===== src/rtl/pcs_pkg.sv =====
// Shared PCS definitions: 64b/66b sync header codes and gearbox sequence type.
package pcs_pkg;

  localparam logic [1:0] SYNC_HDR_DATA    = 2'b01;
  localparam logic [1:0] SYNC_HDR_CTRL    = 2'b10;
  localparam logic [1:0] SYNC_HDR_INVALID = 2'b00;

  localparam int GB_SEQ_MAX = 32;

  typedef logic [5:0] gb_seq_t;

endpackage


===== src/rtl/pcs_tx_gearbox_66b.sv =====
// 64b/66b TX gearbox: packs 66-bit blocks (header in LSBs) into a continuous
// DATA_WIDTH-bit line stream for the transceiver, bit 0 transmitted first.
//
// Flow control: o_gearbox_pause is decoded from the registered sequence count
// and is valid in the same cycle. While it is high the upstream word is
// ignored (nothing appended); on every other gearbox-mode cycle the upstream
// must present a word, and a missing one (i_data_valid=0) is replaced by a
// zero payload with an invalid header and latched in o_underflow.
module pcs_tx_gearbox_66b
  import pcs_pkg::*;
#(
  parameter int DATA_WIDTH = 32,
  parameter int HDR_WIDTH  = 2,
  parameter int SEQ_MAX    = GB_SEQ_MAX
) (
  input  logic                  i_clk,
  input  logic                  i_reset_n,
  input  logic [DATA_WIDTH-1:0] i_data,
  input  logic                  i_data_valid,
  input  logic [HDR_WIDTH-1:0]  i_hdr,
  input  logic                  i_bypass,
  output logic [DATA_WIDTH-1:0] o_data,
  output logic                  o_gearbox_pause,
  output gb_seq_t               o_seq,
  output logic                  o_underflow
);

  // Buffer holds up to one line word of carry plus a full appended block.
  localparam int BUF_W = 2 * DATA_WIDTH + HDR_WIDTH;
  localparam int OCC_W = 8;

  if (DATA_WIDTH != 32 && DATA_WIDTH != 64) begin : g_bad_width
    $fatal(1, "pcs_tx_gearbox_66b: DATA_WIDTH must be 32 or 64");
  end
  if (HDR_WIDTH != 2) begin : g_bad_hdr
    $fatal(1, "pcs_tx_gearbox_66b: HDR_WIDTH must be 2");
  end

  logic [1:0]            rst_sync_q;
  logic                  rst_int_n;
  gb_seq_t               seq_q, seq_d;
  logic                  half_q, half_d;
  logic [OCC_W-1:0]      occ_q, occ_d;
  logic [BUF_W-1:0]      buf_q, buf_d;
  logic [DATA_WIDTH-1:0] data_q, data_d;
  logic                  underflow_q, underflow_d;

  logic                  pause;
  logic [DATA_WIDTH-1:0] payload;
  logic [HDR_WIDTH-1:0]  hdr;
  logic [BUF_W-1:0]      app_bits;
  logic [OCC_W-1:0]      app_len;
  logic [BUF_W-1:0]      combined;

  // Reset synchroniser: asserts immediately, releases two clocks after i_reset_n.
  always_ff @(posedge i_clk or negedge i_reset_n) begin
    if (!i_reset_n) rst_sync_q <= 2'b00;
    else            rst_sync_q <= {rst_sync_q[0], 1'b1};
  end
  assign rst_int_n = rst_sync_q[1];

  assign pause = (seq_q == gb_seq_t'(SEQ_MAX)) && !i_bypass;

  // Next-state: sequence count, half toggle, append/shift of the line buffer.
  always_comb begin
    seq_d       = seq_q;
    half_d      = half_q;
    occ_d       = occ_q;
    buf_d       = buf_q;
    data_d      = data_q;
    underflow_d = underflow_q;
    payload     = '0;
    hdr         = '0;
    app_bits    = '0;
    app_len     = '0;
    combined    = '0;
    if (i_bypass) begin
      data_d = i_data;
      seq_d  = '0;
      half_d = 1'b0;
      occ_d  = '0;
      buf_d  = '0;
    end else begin
      seq_d = (seq_q == gb_seq_t'(SEQ_MAX)) ? '0 : seq_q + gb_seq_t'(1);
      if (!pause) begin
        payload = i_data_valid ? i_data : '0;
        hdr     = i_data_valid ? i_hdr : HDR_WIDTH'(SYNC_HDR_INVALID);
        if (!i_data_valid) underflow_d = 1'b1;
        // 64-bit words always start a block; 32-bit words alternate halves.
        if (DATA_WIDTH == 64 || !half_q) begin
          app_bits = BUF_W'({payload, hdr});
          app_len  = OCC_W'(DATA_WIDTH + HDR_WIDTH);
        end else begin
          app_bits = BUF_W'(payload);
          app_len  = OCC_W'(DATA_WIDTH);
        end
        if (DATA_WIDTH == 32) half_d = ~half_q;
      end
      // The pause cycle appends nothing and drains the accumulated carry.
      combined = buf_q | (app_bits << occ_q);
      data_d   = combined[DATA_WIDTH-1:0];
      buf_d    = combined >> DATA_WIDTH;
      occ_d    = occ_q + app_len - OCC_W'(DATA_WIDTH);
    end
  end

  // State registers.
  always_ff @(posedge i_clk or negedge rst_int_n) begin
    if (!rst_int_n) begin
      seq_q       <= '0;
      half_q      <= 1'b0;
      occ_q       <= '0;
      buf_q       <= '0;
      data_q      <= '0;
      underflow_q <= 1'b0;
    end else begin
      seq_q       <= seq_d;
      half_q      <= half_d;
      occ_q       <= occ_d;
      buf_q       <= buf_d;
      data_q      <= data_d;
      underflow_q <= underflow_d;
    end
  end

  assign o_data          = data_q;
  assign o_gearbox_pause = pause;
  assign o_seq           = seq_q;
  assign o_underflow     = underflow_q;

  a_occ_bound: assert property (@(posedge i_clk) disable iff (!rst_int_n)
    int'(occ_q) <= BUF_W);
  a_occ_aligned: assert property (@(posedge i_clk) disable iff (!rst_int_n)
    (seq_q == '0) |-> (occ_q == '0));

endmodule


===== config.mk =====
export PLATFORM = asap7
export DESIGN_NAME = pcs_tx_gearbox_66b
export DESIGN_NICKNAME = d
export VERILOG_FILES = /design/src/rtl/pcs_pkg.sv /design/src/rtl/pcs_tx_gearbox_66b.sv
export SDC_FILE = /design/constraint.sdc
export NUM_CORES = 1
export LEC_CHECK = 0
export BUFFER_PORTS_ARGS = -buffer_cell BUFx2_ASAP7_75t_R
export CORE_ASPECT_RATIO = 0.75
export CORE_UTILIZATION = 60
export CORNER = BC
export CTS_CLUSTER_SIZE = 20
export DETAILED_ROUTE_END_ITERATION = 8
export PLACE_DENSITY = 0.83
export RECOVER_POWER = 50
export SLEW_MARGIN = 20
export SYNTH_ARGS = -nofsm -noshare
export SYNTH_HDL_FRONTEND = slang
export SYNTH_SLANG_ARGS = --single-unit

===== constraint.sdc =====
# times in ps, capacitances in fF
create_clock -name i_clk -period 290 [get_ports i_clk]
set_clock_uncertainty 15 [all_clocks]
set_input_delay 58 -clock i_clk [delete_from_list [all_inputs] [get_ports i_clk]]
set_output_delay 58 -clock i_clk [all_outputs]
set_load 5 [all_outputs]

==> flow_summary.json, run 1 <==
{
  "period_needed_ps": 282,
  "grt_pass1_vias": 6977,
  "cts_max_path_buffers": 2,
  "worstPathMaxFanout": 8,
  "grt_pass1_wl_um": 3810,
  "coreArea_um2": 152,
  "startpoint_type": "register",
  "drc": 0,
  "worstHoldPathType": "input pin to register",
  "worst_slack_ps": 7.96,
  "fillCellCount": 795,
  "grt-ovfl-total": 0,
  "place_area_um2": 105,
  "max_slew_margin": 0.339,
  "crit_required_ps": 217,
  "ys_types": 47,
  "ys_warn_count": 1,
  "grtUsagem2": 0.353,
  "drt_first_pass_iters": 4,
  "viasPerCell": 8.44,
  "grt_max_degree": 54,
  "wl_um": 2520,
  "use_m4": 0.0640,
  "io_pins": 78,
  "final_cells": 962,
  "powerDensity_mw_per_mm2": 10400,
  "worst_setup_path_startpoint": "o_seq[4]",
  "track_usage": 0.144,
  "path_class": "register to output pin",
  "cap_viol_max_count": 0,
  "synth_seq_area_share": 0.333,
  "dp_cells": 943,
  "drt_iter0_markers": 269,
  "initial_core_util": 0.622,
  "worst_slew_pin_slew_ps": 211,
  "ant_nets": 0,
  "synth_area_um2": 94.4,
  "report.final.setup_viol": 0,
  "multiInputGateArea_um2": 54.7,
  "wl_per_cell_um": 2.62,
  "num_rows": 39,
  "m3_usage": 0.258,
  "syn_avg_cell_area_um2": 0.131,
  "ys.flop_type": "DFFASRHQNx1",
  "path_clk_slew_ps": 22,
  "end_kind": "output pin",
  "synth_seq_cells": 83,
  "clk_latency_ps": 50,
  "timing.rr.start": "half_q",
  "busiest_layer": "M2",
  "hp-start": "i_data[4]",
  "io_buffers": 77,
  "die_h_um": 12.9,
  "p_leak_uw": 0.0573,
  "critPathMaxStageDelay_ps": 53,
  "layout-drive-gt1-share": 0.368,
  "ir_drop_mv": 3.80,
  "setup_tns_ps": 0,
  "fmax_mhz": 3550,
  "stdcell_area_um2": 107,
  "numCtsBuffers": 9,
  "place_ws_ps": 4.35,
  "critPathSlowestCell": "DFFASRHQNx1",
  "worstPathArrival_ps": 209,
  "slew_viol_final": 0,
  "cts_tree": "done",
  "areaGrowthSynthToFinish_pct": 13.2,
  "syn_inst": 722,
  "rsz0062_at_grt": "no",
  "final-seq-area_um2": 31.5,
  "cts.sinks": 83,
  "cp_cell_sequence": "INVx4 > OR5x2 > INVx3 > BUFx2",
  "synthArstFlopShare": 1.00,
  "n_antenna_cell": 0,
  "crit_family": "flip-flops",
  "dp_hpwl_um": 1910,
  "nNetsFinal": 917,
  "critPathBufInv": 3,
  "route.vias.total": 8123,
  "die-area_um2": 212,
  "fin_total_pwr_uw": 1110,
  "reg2reg_setup_slack_ps": 8,
  "die_w_um": 16.5,
  "cts-root-buf": "BUFx4",
  "finalCritPeriodShare": 0.973,
  "htree_levels": 3,
  "final_hold_viol_count": 0,
  "gp_congestion": 0.663,
  "status": "complete, no violations"
}
## registers in the layout, summed over array words and instances (netlist names)
register     cells
o_underflow      1
o_data          32
rst_sync_q       2
o_seq            6
occ_q            7
half_q           1
buf_q           34
## synthesized netlist by cell type, types with 17 or more instances
library cell	n	area (um2)
AO22x1	23	3.02
OR2x2	18	1.57
OA211x2	19	2.22
OAI22x1	17	2.48
AOI22x1	31	4.52
AND2x2	88	7.70
OAI21x1	17	1.98
DFFASRHQNx1	83	31.5
OA21x2	29	2.96
BUFx2	40	2.92
AO21x1	49	4.29
OR3x1	19	1.66
NAND2x1	40	3.50
INVx1	81	3.54
AND3x1	18	1.57
NOR2x1	26	2.27
## cell usage in the layout, fill, tap and decap left out, types with 3 or more instances in the layout
cell type,Yosys,routed
INVx5,0,4
AO22x1,23,23
AOI21x1,16,16
BUFx2,40,84
XNOR2x2,8,8
NOR2x1,26,26
OA22x2,12,12
INVx1,81,81
OR3x1,19,19
OA222x2,4,4
OR2x2,18,18
AND2x2,88,88
AO221x1,13,13
BUFx6f,2,6
AND3x1,18,18
AOI22x1,31,31
OAI22x1,17,17
OA211x2,19,19
OAI21x1,17,17
AOI221x1,7,7
OR4x1,7,7
AO32x1,14,14
TIEHIx1,1,84
AO21x1,49,49
DFFASRHQNx1,83,83
AOI211x1,3,3
OA21x2,29,29
NAND2x1,40,40
BUFx4,1,9
BUFx3,5,26
AND4x1,4,4
## through the flow
stage	hold WS (ps)	util
final	3.03	0.704
after global routing	1.33	0.704
after CTS	3.43	0.705
after detailed placement	16.8	0.692
after global placement	16.3	0.692
after floorplan	15.8	-
## power breakdown
part           internal [uW]  switching [uW]
registers                319            10.1
logic                    198             298
clock network            113             172
total                    630             480
## cell families after synthesis
| family | share of synthesized area |
|---|---|
| compound gates | 0.342 |
| simple gates | 0.221 |
| xor+xnor | 0.0153 |
| buf+inv | 0.0877 |
| other cells | 0.000463 |
| flops | 0.333 |
## worst reg2reg max path, stage by stage, from the launching register on
cell and delay (ps):
DFFASRHQNx1 51, BUFx6f 23, AND2x2 43, AO21x1 22, AO22x1 27, AO32x1 34
OR2x2 21, OA211x2 25, OA21x2 17
## repair_timing
action,CTS,global route
endpoints found under the setup margin,1,1
setup buffers,1,0
hold buffers,2,0
cloned,0,0
pin swaps,0,1
gates resized for setup,1,1
endpoints found under the hold margin,2,0
## area by class of cell
| type | count | share of cell area |
|---|---|---|
| multi-input combinational | 500 | 0.511 |
| sequential | 83 | 0.294 |
| clock inverter | 6 | 0.00532 |
| inverter | 85 | 0.0357 |
| clock buffer | 10 | 0.0108 |
| timing repair buffer | 116 | 0.0868 |
| tie | 84 | 0.0344 |
| tap | 78 | 0.0213 |
## final timing paths
path                                         to  cells after the start
worst max-delay path            o_gearbox_pause                      4
worst min-delay path                  o_data[4]                      3
worst max register to register        buf_q[10]                      8
worst min register to register    rst_sync_q[1]                      1
max in group asynchronous             buf_q[29]                      2
min in group asynchronous         rst_sync_q[1]                      3
## routing by layer
layer  routed length [um]  part of all wire  vias up
M1                      -                 -     2795
M3                   1100              0.43      974
M7                      0                 0        -
M2                    808              0.32     4213
M4                    505              0.20      139
M6                      1           0.00040        0
M5                    111             0.044        2
Power figures use the tool's default switching activity.
==> run 2: changes to the inputs <==
--- a/config.mk
+++ b/config.mk
@@ -6,9 +6,11 @@
 export NUM_CORES = 1
 export LEC_CHECK = 0
 export BUFFER_PORTS_ARGS = -buffer_cell BUFx2_ASAP7_75t_R
+export CAP_MARGIN = 25
 export CORE_ASPECT_RATIO = 0.75
 export CORE_UTILIZATION = 60
 export CORNER = BC
+export CTS_BUF_LIST = BUFx8_ASAP7_75t_R BUFx16f_ASAP7_75t_R
 export CTS_CLUSTER_SIZE = 20
 export DETAILED_ROUTE_END_ITERATION = 8
 export PLACE_DENSITY = 0.83
==> run 2 against run 1 <==
Sequential power about the same. Worst hold slack got worse by 2.2 ps. Final cell count decreased by 0.21%. First-iteration DRC count decreased by 28%. Worst setup slack got worse by 2.8 ps. Maximum frequency decreased by 1.0%. Via count decreased by 0.33%. Sequential share of layout area decreased by 0.096 points. Critical path depth increased by 3. Design area increased by 0.33%. Utilization increased by 0.23 points. Clock power increased by 17%. Largest cell class unchanged. Largest power group unchanged. Highest routed layer unchanged.
==> flow_summary.json, run 2 (synthesized netlist as in run 1, its figures left out) <==
{
  "initial_core_util": 0.622,
  "clk_latency_ps": 43,
  "drt_iter0_markers": 194,
  "fmax_mhz": 3510,
  "end_kind": "register",
  "largest-register": "buf_q",
  "ant_nets": 0,
  "wl_per_cell_um": 2.62,
  "drt_first_pass_iters": 4,
  "rr_endpoint": "buf_q[29]",
  "status": "complete, no violations",
  "cts.sinks": 83,
  "worst_slack_ps": 5.12,
  "worstPathMaxFanout": 14,
  "rr_worst_depth": 7,
  "cp_cell_sequence": "INVx4 > OR5x2 > AND2x2 > AO22x2 > OA22x2 > OA211x2 > AO32x1",
  "final-seq-area_um2": 31.5,
  "grt_max_degree": 54,
  "ir_drop_mv": 4.47,
  "multiInputGateArea_um2": 54.7,
  "n_antenna_cell": 0,
  "layout-drive-gt1-share": 0.366,
  "worst_slew_pin_slew_ps": 214,
  "hold_slack_ps": 0.791,
  "final_cell_mix": "AND2x2, TIEHIx1, DFFASRHQNx1",
  "cts_tree": "done",
  "num_rows": 39,
  "place_area_um2": 105,
  "grt_pass1_wl_um": 3800,
  "route.vias.total": 8096,
  "fillCellCount": 800,
  "critPathMaxStageDelay_ps": 57,
  "wl_um": 2520,
  "startpoint_type": "register",
  "path_clk_slew_ps": 15,
  "die-area_um2": 212,
  "coreArea_um2": 152,
  "place_ws_ps": 4.35,
  "grt_pass1_vias": 6965,
  "die_w_um": 16.5,
  "numCtsBuffers": 9,
  "period_needed_ps": 285,
  "die_h_um": 12.9,
  "rsz0062_at_grt": "no",
  "final_hold_viol_count": 0,
  "grt-ovfl-total": 0,
  "worstPathArrival_ps": 307,
  "finalCritPeriodShare": 0.982,
  "layout_commonest_cell": "AND2x2",
  "p_leak_uw": 0.0576,
  "io_pins": 78,
  "areaGrowthSynthToFinish_pct": 13.6,
  "slew_viol_final": 0,
  "drc": 0,
  "htree_levels": 3,
  "largest_reg_flops": 34,
  "track_usage": 0.144,
  "stdcell_area_um2": 107,
  "cap_viol_max_count": 0,
  "path_class": "register to register",
  "critPathSlowestCell": "DFFASRHQNx1",
  "powerDensity_mw_per_mm2": 10800,
  "dp_hpwl_um": 1910,
  "setup_tns_ps": 0,
  "cts-root-buf": "BUFx8",
  "max_slew_margin": 0.332,
  "crit_required_ps": 312,
  "io_buffers": 77,
  "viasPerCell": 8.43,
  "report.final.setup_viol": 0,
  "worstHoldPathType": "input pin to async pin",
  "cts_max_path_buffers": 2,
  "gp_congestion": 0.663,
  "reg2reg_setup_slack_ps": 5,
  "timing.rr.start": "o_seq[4]",
  "nNetsFinal": 915
}
## run 2: how the worst max path moves through the flow
| stage | cells after the start | to | slack (ps) | from |
|---|---|---|---|---|
| after global routing | 4 | o_gearbox_pause | 1 | o_seq[4] |
| final | 7 | buf_q[29] | 5 | o_seq[4] |
| after global placement | 7 | buf_q[29] | 7 | i_bypass |
| after floorplan | 9 | occ_q[7] | 21 | o_seq[4] |
| after CTS | 4 | o_gearbox_pause | 6 | o_seq[4] |
| after detailed placement | 7 | o_data[29] | 4 | i_bypass |
## run 2: cell type report
cell class                 count  share of cell area
sequential                    83               0.293
clock inverter                 7             0.00585
multi-input combinational    500               0.510
tap                           78              0.0212
inverter                      85              0.0355
tie                           84              0.0343
clock buffer                   9              0.0147
timing repair buffer         114              0.0854
## run 2: critical path, delay by kind of cell (launching register included)
family                 cells  cell delay (ps)
AO/OA/AOI/OAI              4              101
flip-flops                 1               57
AND/OR/NAND/NOR            2               91
buffers and inverters      1                9
## run 2: layer usage
layer	routed length [um]	track usage	vias to the layer above
M7	0	0	-
M3	1110	0.258	966
M2	816	0.353	4221
M5	88	0.0394	8
M4	495	0.0634	110
M6	5	0	0
M1	-	-	2791
## run 2: power breakdown
group          internal (uW)  leakage [uW]  switching, uW  total, uW
clock                    156       0.00184            178        334
combinational            198        0.0469            298        496
sequential               321       0.00891           10.1        331
## run 2: what timing repair did
action	4_1_cts	5_1_grt
setup buffers	0	0
hold endpoints to repair	2	0
hold buffers	1	0
endpoints found under the setup margin	1	0
gates resized for setup	1	0
## run 2: per-stage QoR
stage | total power (uW) | util | std cells
2_1_floorplan | 735 | - | 805
3_3_place_gp | 820 | 0.692 | 943
3_5_place_dp | 825 | 0.692 | 943
4_1_cts | 1160 | 0.707 | 960
5_1_grt | 1190 | 0.706 | 960
6_report | 1160 | 0.706 | 960
==> run 3: changes to the inputs <==
==> constraint.sdc (replaced) <==
# times in ps, capacitances in fF
create_clock -name i_clk -period 286 [get_ports i_clk]
set_clock_uncertainty 15 [all_clocks]
set_input_delay 57.2 -clock i_clk [delete_from_list [all_inputs] [get_ports i_clk]]
set_output_delay 57.2 -clock i_clk [all_outputs]
set_load 5 [all_outputs]
==> run 3 against run 2 <==
Die area stayed put. Non-clock buffer count grew 2. Worst setup slack got worse by 3.2 ps. Final cell count up 0.21%. Highest routed layer unchanged. Largest cell class unchanged. Clock-buffer cell count is 1 higher. Sequential power rose by 2%. Design area grew 0.33%. Routed wire length shrank 0.95%.
==> flow_summary.json, run 3 (synthesized netlist as in run 1, its figures left out) <==
{
  "status": "complete, no violations",
  "path_class": "register to register",
  "drc": 0,
  "worstHoldPathType": "input pin to async pin",
  "place_area_um2": 105,
  "m4_wirelength_um": 513,
  "clkPwrFrac": 0.292,
  "critPathBufInv": 1,
  "wl_m3_um": 1090,
  "fillCellCount": 812,
  "critPathMaxStageDelay_ps": 49,
  "worstPathMaxFanout": 36,
  "end_kind": "register",
  "max_slew_margin": 0.144,
  "nNetsFinal": 917,
  "grt_pass1_wl_um": 3810,
  "critPathSlowestCell": "DFFASRHQNx1",
  "cts_tree": "done",
  "cap_viol_max_count": 0,
  "hold_slack_ps": 1.58,
  "io_buffers": 77,
  "cts-resized-gates": 0,
  "die-area_um2": 212,
  "drt_iter0_markers": 217,
  "intPower_uw": 700,
  "period_needed_ps": 284,
  "initial_core_util": 0.622,
  "grt_pass1_vias": 7152,
  "p_leak_uw": 0.0580,
  "path_clk_slew_ps": 14,
  "final_hold_viol_count": 0,
  "report.final.setup_viol": 0,
  "pwr-share-seq": 0.282,
  "drt_first_pass_iters": 4,
  "areaGrowthSynthToFinish_pct": 13.9,
  "grt-ovfl-total": 0,
  "clk_latency_ps": 43,
  "dp_hpwl_um": 1910,
  "largest-register": "buf_q",
  "worstPathArrival_ps": 307,
  "cp_cell_sequence": "BUFx6f > AND2x2 > AO21x1 > AO22x1 > AO32x1 > OR2x2 > OA211x2 > OA21x2",
  "wl_per_cell_um": 2.59,
  "gp_congestion": 0.672,
  "layout-drive-gt1-share": 0.368,
  "route.vias.total": 8094,
  "die_w_um": 16.5,
  "fin_total_pwr_uw": 1190,
  "timing.rr.start": "half_q",
  "rr_endpoint": "buf_q[10]",
  "highest-signal-layer": "M6",
  "cts_max_path_buffers": 2,
  "worst_slew_pin_slew_ps": 274,
  "wl_um": 2500,
  "ant_nets": 0,
  "finalCritPeriodShare": 0.993,
  "cts.sinks": 83,
  "viasPerCell": 8.41,
  "reg2reg_setup_slack_ps": 2,
  "power.share.switching": 0.411,
  "grt_max_degree": 82,
  "layout_commonest_cell": "AND2x2",
  "coreArea_um2": 152,
  "numCtsBuffers": 9,
  "place_ws_ps": 3.77,
  "slew_viol_final": 0,
  "powerDensity_mw_per_mm2": 11100,
  "n_antenna_cell": 0,
  "setup_tns_ps": 0,
  "num_rows": 39,
  "rr_worst_depth": 8,
  "ir_drop_mv": 4.18,
  "cts-root-buf": "BUFx8",
  "crit_family": "compound AO/OA/AOI/OAI gates",
  "stdcell_area_um2": 108,
  "rsz0062_at_grt": "no",
  "wl_m2_um": 803,
  "largest_reg_flops": 34,
  "htree_levels": 3,
  "crit_required_ps": 309,
  "die_h_um": 12.9,
  "worst_slack_ps": 1.94,
  "switching_power_uw": 489,
  "startpoint_type": "register",
  "post-cts-setup-buffers": 0,
  "track_usage": 0.145,
  "fmax_mhz": 3520,
  "final_cell_mix": "AND2x2, TIEHIx1, DFFASRHQNx1",
  "io_pins": 78,
  "p_comb_frac": 0.426
}
[run 3: power by group through the flow]
| stage | Clock, uW | Combinational [uW] | Sequential [uW] |
|---|---|---|---|
| after floorplan | 0 | 403 | 342 |
| after global placement | 0 | 492 | 342 |
| after detailed placement | 0 | 496 | 343 |
| after CTS | 349 | 498 | 336 |
| after global routing | 363 | 521 | 337 |
| final | 348 | 506 | 336 |
[run 3: per-layer routing]
| layer | track usage | up-vias |
|---|---|---|
| M5 | 0.0364 | 8 |
| M1 | - | 2795 |
| M2 | 0.345 | 4287 |
| M4 | 0.0770 | 84 |
| M6 | 0.00268 | 0 |
| M3 | 0.259 | 920 |
| M7 | 0 | - |
[run 3: area by class of cell]
| cell class | count | area [um2] | share of cell area |
|---|---|---|---|
| clock buffers | 10 | 1.75 | 0.0163 |
| flip-flops and latches | 83 | 31.5 | 0.292 |
| tie cells | 84 | 3.67 | 0.0342 |
| multi-input cells | 500 | 54.6 | 0.508 |
| well taps | 78 | 2.27 | 0.0211 |
| clock inverters | 6 | 0.554 | 0.00515 |
| repair buffers | 116 | 9.40 | 0.0874 |
| inverters | 85 | 3.82 | 0.0355 |
[run 3: how the worst max path moves through the flow]
| stage | to | start | slack (ps) | depth (start not counted) |
|---|---|---|---|---|
| floorplan | occ_q[7] | o_seq[4] | 17 | 9 |
| detailed placement | buf_q[10] | i_bypass | 4 | 8 |
| global placement | buf_q[10] | i_bypass | 6 | 8 |
| finish | buf_q[10] | half_q | 2 | 8 |
| CTS | o_gearbox_pause | o_seq[4] | 7 | 4 |
| global route | o_gearbox_pause | o_seq[4] | 0.07 | 4 |
[run 3: worst register-to-register path, delay by kind of cell (launching register included)]
kind / cells / stage delay [ps]
AO/OA/AOI/OAI: 5 / 125
flip-flops: 1 / 49
buffers and inverters: 1 / 23
AND/OR/NAND/NOR: 2 / 69
[run 3: timing repair]
item,in CTS,in global routing
hold buffers,1,0
endpoints found under the hold margin,2,0
endpoints found under the setup margin,0,0
[run 3: metrics by stage]
stage	cells	utilization
5_1_grt	962	0.709
3_5_place_dp	945	0.693
4_1_cts	962	0.709
2_1_floorplan	805	-
6_report	962	0.709
3_3_place_gp	945	0.693
